<file path="config.mk">
export PLATFORM = ihp-sg13g2
export DESIGN_NAME = msj_display
export DESIGN_NICKNAME = d
export VERILOG_FILES = /design/src/rtl/msj_display_pkg.sv /design/src/rtl/msj_display_bin2bcd.sv /design/src/rtl/msj_display.sv
export SDC_FILE = /design/constraint.sdc
export NUM_CORES = 1
export LEC_CHECK = 0
export ABC_AREA = 0
export BUFFER_PORTS_ARGS = -buffer_cell sg13g2_buf_2
export CELL_PAD_IN_SITES_DETAIL_PLACEMENT = 0
export CELL_PAD_IN_SITES_GLOBAL_PLACEMENT = 2
export CORE_UTILIZATION = 46
export CTS_BUF_LIST = sg13g2_buf_8
export DETAILED_ROUTE_END_ITERATION = 10
export GPL_ROUTABILITY_DRIVEN = 0
export GPL_TIMING_DRIVEN = 0
export PLACE_DENSITY = 0.95
export SLEW_MARGIN = 20
export SYNTH_ARGS = -nofsm -noshare
export SYNTH_HDL_FRONTEND = slang
export SYNTH_SLANG_ARGS = --single-unit
</file>
<file path="constraint.sdc">
create_clock -name clk -period 2.6 [get_ports clk]
set_input_delay 0.13 -clock clk [delete_from_list [all_inputs] [get_ports clk]]
set_output_delay 0.13 -clock clk [all_outputs]
set_load 0.02 [all_outputs]
</file>
<file path="src/rtl/msj_display_pkg.sv">
// Shared types and constants for the maintenance message display: FSM states,
// the reserved alarm code and the active-low 7-segment patterns {g,f,e,d,c,b,a}.
package msj_display_pkg;

  typedef enum logic [1:0] {
    IDLE  = 2'd0,
    LOAD  = 2'd1,
    SHIFT = 2'd2,
    DONE  = 2'd3
  } state_t;

  localparam logic [7:0] ALARM_CODE = 8'hFF;

  localparam logic [6:0] SEG_0     = 7'h40;
  localparam logic [6:0] SEG_1     = 7'h79;
  localparam logic [6:0] SEG_2     = 7'h24;
  localparam logic [6:0] SEG_3     = 7'h30;
  localparam logic [6:0] SEG_4     = 7'h19;
  localparam logic [6:0] SEG_5     = 7'h12;
  localparam logic [6:0] SEG_6     = 7'h02;
  localparam logic [6:0] SEG_7     = 7'h78;
  localparam logic [6:0] SEG_8     = 7'h00;
  localparam logic [6:0] SEG_9     = 7'h10;
  localparam logic [6:0] SEG_E     = 7'h06;
  localparam logic [6:0] SEG_R     = 7'h2F;
  localparam logic [6:0] SEG_BLANK = 7'h7F;

  function automatic logic [6:0] seg_of_digit(input logic [3:0] d);
    logic [6:0] s;
    case (d)
      4'd0:    s = SEG_0;
      4'd1:    s = SEG_1;
      4'd2:    s = SEG_2;
      4'd3:    s = SEG_3;
      4'd4:    s = SEG_4;
      4'd5:    s = SEG_5;
      4'd6:    s = SEG_6;
      4'd7:    s = SEG_7;
      4'd8:    s = SEG_8;
      4'd9:    s = SEG_9;
      default: s = SEG_BLANK;
    endcase
    return s;
  endfunction

endpackage

</file>
<file path="src/rtl/msj_display_bin2bcd.sv">
// Sequential double-dabble converter: start pulse in IDLE -> LOAD -> 8x SHIFT -> DONE.
// busy is registered; done is a one-cycle strobe while in DONE; state is exported for checkers.
module bin2bcd_seq
  import msj_display_pkg::*;
(
  input  logic       clk,
  input  logic       rst,
  input  logic       start,
  input  logic [7:0] bin,
  output logic [7:0] captured,
  output logic [3:0] hundreds,
  output logic [3:0] tens,
  output logic [3:0] units,
  output logic       busy,
  output logic       done,
  output state_t     state
);

  state_t      state_q, state_d;
  logic [3:0]  cnt_q;
  logic [19:0] sh_q;    // {hundreds, tens, units, binary}
  logic [19:0] adj;
  logic [7:0]  cap_q;
  logic        busy_q;

  always_comb begin
    state_d = state_q;
    case (state_q)
      IDLE:    if (start) state_d = LOAD;
      LOAD:    state_d = SHIFT;
      SHIFT:   if (cnt_q == 4'd1) state_d = DONE;
      default: state_d = IDLE;
    endcase
  end

  always_comb begin
    adj = sh_q;
    if (sh_q[11:8]  >= 4'd5) adj[11:8]  = sh_q[11:8]  + 4'd3;
    if (sh_q[15:12] >= 4'd5) adj[15:12] = sh_q[15:12] + 4'd3;
    if (sh_q[19:16] >= 4'd5) adj[19:16] = sh_q[19:16] + 4'd3;
  end

  always_ff @(posedge clk or negedge rst) begin
    if (!rst) begin
      state_q <= IDLE;
      cnt_q   <= 4'd0;
      sh_q    <= 20'd0;
      cap_q   <= 8'd0;
      busy_q  <= 1'b0;
    end else begin
      state_q <= state_d;
      busy_q  <= (state_d == LOAD) || (state_d == SHIFT);
      if (state_q == LOAD) begin
        cap_q <= bin;
        sh_q  <= {12'd0, bin};
        cnt_q <= 4'd8;
      end else if (state_q == SHIFT) begin
        sh_q  <= {adj[18:0], 1'b0};
        cnt_q <= cnt_q - 4'd1;
      end
    end
  end

  assign captured = cap_q;
  assign hundreds = sh_q[19:16];
  assign tens     = sh_q[15:12];
  assign units    = sh_q[11:8];
  assign busy     = busy_q;
  assign done     = (state_q == DONE);
  assign state    = state_q;

endmodule

</file>
<file path="src/rtl/msj_display.sv">
// Display stage for the maintenance message: change detection, alarm flag with blink,
// leading-zero blanking and a 3-digit multiplexed active-low 7-segment scan.
module msj_display
  import msj_display_pkg::*;
#(
  parameter int REFRESH_DIV = 50000,
  parameter int BLINK_DIV   = 25000000
) (
  input  logic       clk,
  input  logic       rst,
  input  logic [7:0] msj_in,
  output logic [6:0] seg,
  output logic [2:0] an,
  output logic       conv_busy
);

  localparam int RW = $clog2(REFRESH_DIV);
  localparam int BW = $clog2(BLINK_DIV);
  localparam logic [RW-1:0] REF_LAST   = RW'(REFRESH_DIV - 1);
  localparam logic [BW-1:0] BLINK_LAST = BW'(BLINK_DIV - 1);

  state_t      fsm_state;
  logic [7:0]  captured;
  logic [3:0]  bcd_h, bcd_t, bcd_u;
  logic        conv_done;
  logic        start, set_alarm, is_idle;

  logic          valid_q, valid_d;
  logic          alarm_q, alarm_d;
  logic          blink_off_q, blink_off_d;
  logic [RW-1:0] ref_cnt_q, ref_cnt_d;
  logic [BW-1:0] blink_cnt_q, blink_cnt_d;
  logic [1:0]    idx_q, idx_d;
  logic [3:0]    disp_h_q, disp_t_q, disp_u_q;
  logic [3:0]    disp_h_d, disp_t_d, disp_u_d;
  logic [6:0]    seg_d;
  logic [2:0]    an_d;

  bin2bcd_seq u_bcd (
    .clk      (clk),
    .rst      (rst),
    .start    (start),
    .bin      (msj_in),
    .captured (captured),
    .hundreds (bcd_h),
    .tens     (bcd_t),
    .units    (bcd_u),
    .busy     (conv_busy),
    .done     (conv_done),
    .state    (fsm_state)
  );

  // Alarm is taken whenever FF is present in IDLE; counts convert only on change
  // (or unconditionally while no valid value is held).
  always_comb begin
    is_idle   = (fsm_state == IDLE);
    set_alarm = is_idle && (msj_in == ALARM_CODE);
    start     = is_idle && (msj_in != ALARM_CODE) && (!valid_q || (msj_in != captured));
  end

  always_comb begin
    alarm_d = alarm_q;
    if (set_alarm)  alarm_d = 1'b1;
    else if (start) alarm_d = 1'b0;

    valid_d = valid_q;
    if (set_alarm)      valid_d = 1'b0;
    else if (conv_done) valid_d = 1'b1;

    disp_h_d = disp_h_q;
    disp_t_d = disp_t_q;
    disp_u_d = disp_u_q;
    if (conv_done) begin
      disp_h_d = bcd_h;
      disp_t_d = bcd_t;
      disp_u_d = bcd_u;
    end

    ref_cnt_d = ref_cnt_q + 1'b1;
    idx_d     = idx_q;
    if (ref_cnt_q == REF_LAST) begin
      ref_cnt_d = '0;
      idx_d     = (idx_q == 2'd2) ? 2'd0 : idx_q + 2'd1;
    end

    blink_cnt_d = blink_cnt_q;
    blink_off_d = blink_off_q;
    if (set_alarm && !alarm_q) begin
      blink_cnt_d = '0;
      blink_off_d = 1'b0;
    end else if (alarm_q) begin
      if (blink_cnt_q == BLINK_LAST) begin
        blink_cnt_d = '0;
        blink_off_d = ~blink_off_q;
      end else begin
        blink_cnt_d = blink_cnt_q + 1'b1;
      end
    end
  end

  // Segment mux works from next-cycle values so digit index and display regs change together.
  always_comb begin
    seg_d = SEG_BLANK;
    if (alarm_d) begin
      if (!blink_off_d) seg_d = (idx_d == 2'd2) ? SEG_E : SEG_R;
    end else if (valid_d) begin
      case (idx_d)
        2'd0:    seg_d = seg_of_digit(disp_u_d);
        2'd1:    seg_d = (disp_h_d == 4'd0 && disp_t_d == 4'd0) ? SEG_BLANK
                                                                : seg_of_digit(disp_t_d);
        default: seg_d = (disp_h_d == 4'd0) ? SEG_BLANK : seg_of_digit(disp_h_d);
      endcase
    end
    an_d = ~(3'b001 << idx_d);
  end

  always_ff @(posedge clk or negedge rst) begin
    if (!rst) begin
      valid_q     <= 1'b0;
      alarm_q     <= 1'b0;
      blink_off_q <= 1'b0;
      ref_cnt_q   <= '0;
      blink_cnt_q <= '0;
      idx_q       <= 2'd0;
      disp_h_q    <= 4'd0;
      disp_t_q    <= 4'd0;
      disp_u_q    <= 4'd0;
      seg         <= SEG_BLANK;
      an          <= 3'b111;
    end else begin
      valid_q     <= valid_d;
      alarm_q     <= alarm_d;
      blink_off_q <= blink_off_d;
      ref_cnt_q   <= ref_cnt_d;
      blink_cnt_q <= blink_cnt_d;
      idx_q       <= idx_d;
      disp_h_q    <= disp_h_d;
      disp_t_q    <= disp_t_d;
      disp_u_q    <= disp_u_d;
      seg         <= seg_d;
      an          <= an_d;
    end
  end

endmodule

</file>
==> results.json, run 1 <==
{
  "synthesis.area_sq_um": 10700,
  "required_time_reported_for_the_critical_path_endpoint_ns": 2.70,
  "die_h_um": 188,
  "muxShareOfSynthArea_pct": 5.26,
  "synth_cells": 681,
  "largest_net_degree_at_the_start_of_global_routing": 17,
  "dr.first_iter.drc_count": 304,
  "grt_setup_unrepaired": "no",
  "synth_compound_gate_area_share_pct": 15.0,
  "pins_over_their_fanout_limit": 1,
  "critical_path.reg2reg.startpoint": "u_bcd.state[1]",
  "synth.net_count": 691,
  "worst_setup_hold_path_clk_slew_ns": 0.03,
  "yosysUniqueCellTypes": 35,
  "synthMostInstantiatedCell": "sg13g2_dfrbpq_1",
  "run_status": "finished, violations left",
  "hp-class": "input pin to flip-flop",
  "tritoncts.num_buffers": 17,
  "synth_simple_gate_area_share_pct": 21.7,
  "final_antenna_net_count": 0,
  "arrival_ns": 2.12,
  "worstSetupEndpoint": "seg[0]",
  "post-cts-setup-buffer-count": 0,
  "start_util_pct": 46.7,
  "fmax_mhz": 495,
  "final_layout_size_suffix_gt1_share_pct": 7.39,
  "yosys.area_share.xor_xnor_pct": 4.73,
  "final_number_of_hold_violating_endpoints": 0,
  "finalSetupTns_ns": 0,
  "skew_ns": 0.00551,
  "grt_pass1_vias": 5097,
  "cts_hold_buf": 0,
  "seq_total_area_yosys_pct": 47.0,
  "layout_min_cycle_time_ns": 2.02,
  "synth_top_cells_by_area": "sg13g2_dfrbpq_1 47%, sg13g2_o21ai_1 6.8%, sg13g2_mux2_1 5.1%",
  "clock_tree.buffer_depth": 2,
  "grt_remaining_overflow": 0,
  "timing.slew.headroom_pct": 86.2,
  "cts_repair_resize_count": 0,
  "criticalPathCategory": "flip-flop to flip-flop",
  "critical_path.max_fanout": 8,
  "grt_first_pass_wirelength_um": 31500,
  "row_count": 40,
  "sink_count": 103,
  "fin_nets": 774,
  "cell_total_after_placement": 745,
  "synth_largest_area_cell": "sg13g2_dfrbpq_1",
  "dieArea_sq_um": 35300,
  "grt_usage_pct": 7.51,
  "post_drt_via_cell_ratio": 6.62,
  "slew_violations": 0,
  "floorplan.io_pins": 21,
  "power_leakage_nw": 765,
  "power-per-cell-area_nw_per_um2": 497,
  "wl_per_cell_um": 25.1,
  "postSynthRegisterBits": 103,
  "core_sq_um": 23000,
  "root_buffer": "sg13g2_buf_8",
  "dp_hpwl_um": 14800,
  "clock_tree.htree_level_count": 4,
  "max_slew.worst_pin.slew_ns": 0.345,
  "finalSetupViolCount": 0,
  "final.period_utilization_pct": 77.7,
  "timing.rr.end": "seg[0]",
  "depth_of_the_worst_register_to_register_path": 11,
  "number_of_design_rule_violations_left_after_detail_routing": 0,
  "routed_wirelength_um": 19400,
  "port_buffers": 20,
  "critPathCaptureType": "flip-flop",
  "area_growth_syn_to_layout_pct": 8.86,
  "regToRegSetupSlack_ns": 0.58,
  "die_w_um": 188,
  "setup.worst_path.start": "u_bcd.state[1]",
  "layoutNonFillerInstCount": 771,
  "nWellTaps": 0,
  "power.total_mw": 5.81,
  "drt_first_pass_iters": 4,
  "insertedDiodeCount": 0,
  "ys.warnings.count": 1,
  "cts_tree": "done",
  "dominant_combinational_cell_family_by_area_after_synthesis": "simple AND/OR/NAND/NOR gates",
  "post_synth_most_frequent_cells": "103 x sg13g2_dfrbpq_1, 80 x sg13g2_o21ai_1, 61 x sg13g2_nand2_1, 49 x sg13g2_nor2_1",
  "max-cap-violations": 0,
  "insertion_delay_ns": 0.24,
  "postSynth.topFlopCell": "sg13g2_dfrbpq_1",
  "fin_util_pct": 50.8,
  "start_kind": "flip-flop",
  "violations": "max-fanout violations",
  "initial_antenna_violation_count": 0,
  "netlist.area_leader.share_pct": 47.0,
  "vdd.ir_drop.worst_uv": 4330,
  "via_count": 5101,
  "syn_avg_cell_area_sq_um": 15.8
}
==> registers in the layout, indices dropped and copies added (netlist names) <==
name / flops
blink_cnt_q: 25
u_bcd.sh_q: 20
ref_cnt_q: 16
u_bcd.captured: 8
seg: 7
disp_h_q: 4
disp_t_q: 4
disp_u_q: 4
u_bcd.cnt_q: 4
an: 3
idx_q: 2
u_bcd.state: 2
alarm_q: 1
blink_off_q: 1
u_bcd.busy: 1
valid_q: 1
==> worst min-delay path by stage <==
stage / endpoint / from / depth (start not counted) / slack, ns
6_report: u_bcd.captured[2] / msj_in[2] / 2 / 0.12
3_5_place_dp: ref_cnt_q[3] / ref_cnt_q[3] / 1 / 0.28
4_1_cts: u_bcd.captured[2] / msj_in[2] / 2 / 0.10
2_1_floorplan: alarm_q / rst / 0 / 0.23
5_1_grt: u_bcd.captured[2] / msj_in[2] / 2 / 0.1
3_3_place_gp: ref_cnt_q[3] / ref_cnt_q[3] / 1 / 0.28
==> power by group <==
part | switching [mW] | internal [mW] | total, mW
sequential | 0.187 | 2.80 | 2.98
clock | 0.393 | 0.487 | 0.881
combinational | 1.10 | 0.848 | 1.95
==> logic make-up (layout without fill, tap and decap cells) <==
group / count (synthesis) / count (layout)
DFF: 103 / 103
muxes: 31 / 31
AOI/OAI and AO/OA: 161 / 161
xor gates and xnor gates: 35 / 35
and+or+nand+nor: 260 / 260
buffers and inverters: 91 / 181
==> layout make-up <==
| cell class | count | area, sq um |
|---|---|---|
| clock inverters | 9 | 49.0 |
| multi-input cells | 487 | 5010 |
| plain buffers | 51 | 457 |
| inverters | 40 | 223 |
| clock buffers | 17 | 401 |
| repair buffers | 64 | 501 |
| flip-flops and latches | 103 | 5050 |
| fillers | 1325 | 11300 |
==> metrics by stage <==
step	hold WS [ns]	setup WS, ns	instance area, sq um
final	0.122	0.580	11700
after global routing	0.0964	0.411	11700
after floorplan	0.227	1.24	10700
after global placement	0.280	0.929	10900
after detailed placement	0.284	0.591	11200
after CTS	0.100	0.578	11700
==> layout by cell type, fill, tap and decap left out, types with 13 or more instances in the layout <==
cell type,instances
sg13g2_mux2_1,30
sg13g2_inv_1,48
sg13g2_a22oi_1,16
sg13g2_buf_8,19
sg13g2_buf_1,81
sg13g2_o21ai_1,80
sg13g2_a21oi_1,39
sg13g2_dfrbpq_1,103
sg13g2_nand2_1,61
sg13g2_nor2_1,49
sg13g2_a21o_1,14
sg13g2_nor3_1,13
sg13g2_and2_1,17
sg13g2_xnor2_1,17
sg13g2_nand3_1,26
sg13g2_nand2b_1,22
sg13g2_nand4_1,15
sg13g2_xor2_1,18
sg13g2_buf_2,26
==> per-layer routing <==
layer   vias up  GRT usage, %  wire, um
Metal1     2602             -         -
Metal2     2363          19.5     10300
Metal3      136          11.5      8410
Metal4        0             0       691
Metal5        -             0         0
==> critical path, stage by stage (launching register included) <==
cell,delay (ns)
sg13g2_dfrbpq_1,0.17
sg13g2_buf_4,0.09
sg13g2_nand2_1,0.05
sg13g2_buf_4,0.09
sg13g2_buf_1,0.20
sg13g2_buf_4,0.17
sg13g2_buf_1,0.21
sg13g2_mux2_1,0.27
sg13g2_a221oi_1,0.21
sg13g2_a22oi_1,0.12
sg13g2_or4_1,0.22
sg13g2_a22oi_1,0.10
Power figures use the tool's default switching activity.
==> run 2, diff against run 1 <==
Settings changed: CORE_UTILIZATION 46 to 39, PLACE_DENSITY 0.95 to 0.86.
Clock period 2.6 ns to 1.7 ns, I/O delays scaled along.
==> run 2 against run 1 <==
The flow still finishes with violations (max-fanout violations); setup slack worse by 0.47 ns; hold slack worse by 0.045 ns; non-clock buffer count up 10; critical path type unchanged; core utilization down 6.8 points; largest cell class unchanged; critical endpoint is now seg[3]; die area up 14%; largest power group unchanged; clock power up 54%; sequential cell count unchanged.
==> results.json, run 2 (synthesis results as in run 1) <==
{
  "power_leakage_nw": 997,
  "finalSetupTns_ns": 0,
  "layoutNonFillerInstCount": 781,
  "clock_tree.buffer_depth": 2,
  "grt_usage_pct": 6.83,
  "stdcell_area_sq_um": 11800,
  "clock_tree.htree_level_count": 4,
  "cts_tree": "done",
  "layout_common_cells": "103 x sg13g2_dfrbpq_1, 80 x sg13g2_o21ai_1, 78 x sg13g2_buf_1, 61 x sg13g2_nand2_1, 49 x sg13g2_nor2_1",
  "routed_wirelength_um": 20000,
  "root_buffer": "sg13g2_buf_8",
  "die_w_um": 201,
  "vdd.ir_drop.worst_uv": 9260,
  "required_time_reported_for_the_critical_path_endpoint_ns": 1.80,
  "dp_hpwl_um": 15200,
  "wl_per_cell_um": 25.7,
  "core_sq_um": 26900,
  "timing.critical_path.buf_inv": 5,
  "max_slew.worst_pin.slew_ns": 0.322,
  "pins_over_their_fanout_limit": 1,
  "grt_setup_unrepaired": "no",
  "floorplan.io_pins": 21,
  "insertion_delay_ns": 0.24,
  "multi_input_logic_area_sq_um": 5020,
  "registers.top_by_ff_count": "blink_cnt_q",
  "worst_path_cell_chain": "buf_4 -> nand2_1 -> buf_4 -> buf_8 -> buf_8 -> buf_8 -> mux2_2 -> a221oi_1 -> a22oi_1 -> or3_1 -> o21ai_1",
  "drt_first_pass_iters": 5,
  "criticalPathCategory": "flip-flop to flip-flop",
  "largest_registers": "blink_cnt_q (25), u_bcd.sh_q (20), ref_cnt_q (16)",
  "worst_setup_hold_path_clk_slew_ns": 0.03,
  "sink_count": 103,
  "port_buffers": 20,
  "fillers": 1647,
  "max-cap-violations": 0,
  "final_layout_size_suffix_gt1_share_pct": 9.22,
  "number_of_design_rule_violations_left_after_detail_routing": 0,
  "fin_nets": 784,
  "hp-class": "input pin to flip-flop",
  "placement.cell_area_sq_um": 11200,
  "cell_total_after_placement": 745,
  "initial_antenna_violation_count": 0,
  "final.period_utilization_pct": 93.4,
  "nWellTaps": 0,
  "start_kind": "flip-flop",
  "finalSetupViolCount": 0,
  "slew_violations": 0,
  "largest_register_ff_count": 25,
  "insertedDiodeCount": 0,
  "fmax_mhz": 630,
  "final_antenna_net_count": 0,
  "final_number_of_hold_violating_endpoints": 0,
  "run_status": "finished, violations left",
  "dieArea_sq_um": 40400,
  "area.sequential_sq_um": 5050,
  "worst_path_most_repeated_cell": "sg13g2_buf_8",
  "violations": "max-fanout violations",
  "tritoncts.num_buffers": 17,
  "grt_first_pass_wirelength_um": 32000,
  "timing.slew.headroom_pct": 87.1,
  "dr.first_iter.drc_count": 268,
  "power-per-cell-area_nw_per_um2": 764,
  "post_drt_via_cell_ratio": 6.60,
  "cts_hold_buf": 0,
  "largest_net_degree_at_the_start_of_global_routing": 17,
  "skew_ns": 0.0145,
  "layout_min_cycle_time_ns": 1.59,
  "max_stage_delay_ns": 0.22,
  "arrival_ns": 1.69,
  "final_common_cell": "sg13g2_dfrbpq_1",
  "critical_path.max_fanout": 8,
  "crit_path_top_delay_cell": "sg13g2_a221oi_1",
  "area_growth_syn_to_layout_pct": 10.4,
  "via_count": 5156,
  "critPathCaptureType": "flip-flop",
  "grt_pass1_vias": 5165,
  "start_util_pct": 39.9,
  "die_h_um": 201,
  "cpLargestDelayFamily": "buffers and inverters",
  "row_count": 43,
  "grt_remaining_overflow": 0
}
run 2: layout make-up:
class / instances / share of cell area [%]
repair buffers: 75 / 5.47
clock buffers: 17 / 3.38
plain buffers: 50 / 3.89
multi-input cells: 487 / 42.4
clock inverters: 9 / 0.413
inverters: 40 / 1.88
flip-flops and latches: 103 / 42.6
run 2: worst paths after layout:
kind | startpoint | end | slack (ns) | depth (start not counted)
max | u_bcd.state[1] | seg[3] | 0.11 | 11
min | msj_in[4] | u_bcd.captured[4] | 0.08 | 2
max reg2reg | u_bcd.state[1] | seg[3] | 0.11 | 11
min reg2reg | ref_cnt_q[7] | ref_cnt_q[7] | 0.29 | 1
max in group asynchronous | rst | blink_cnt_q[6] | 0.74 | 5
min in group asynchronous | rst | disp_h_q[2] | 0.20 | 2
run 2: metal layers:
| metal | share of wire [%] | GRT usage (%) | wire (um) |
|---|---|---|---|
| Metal2 | 50 | 16.4 | 10000 |
| Metal3 | 45 | 11.2 | 9050 |
| Metal4 | 4.6 | 0.199 | 921 |
| Metal5 | 0.25 | 0 | 50 |
run 2: power by group:
group          internal, mW  total (mW)  switching (mW)
Clock                 0.746        1.36           0.614
Sequential             4.28        4.56           0.287
Combinational          1.40        3.13            1.72
run 2: through the flow:
| stage | util, % | hold slack, ns | worst slack (ns) | total power, mW |
|---|---|---|---|---|
| 5_1_grt | 44.0 | 0.0614 | 0.00222 | 9.57 |
| 3_3_place_gp | 40.6 | 0.280 | 0.0497 | 7.38 |
| 2_1_floorplan | - | 0.182 | 0.342 | 6.72 |
| 4_1_cts | 43.6 | 0.0499 | 0.00379 | 9.01 |
| 6_report | 44.0 | 0.0771 | 0.111 | 9.05 |
| 3_5_place_dp | 41.7 | 0.287 | -0.310 | 7.58 |
run 2: timing repair:
item,CTS,global route
setup endpoints to repair,15,20
setup buffers,1,10
gates resized for setup,11,9
pin swaps,3,13
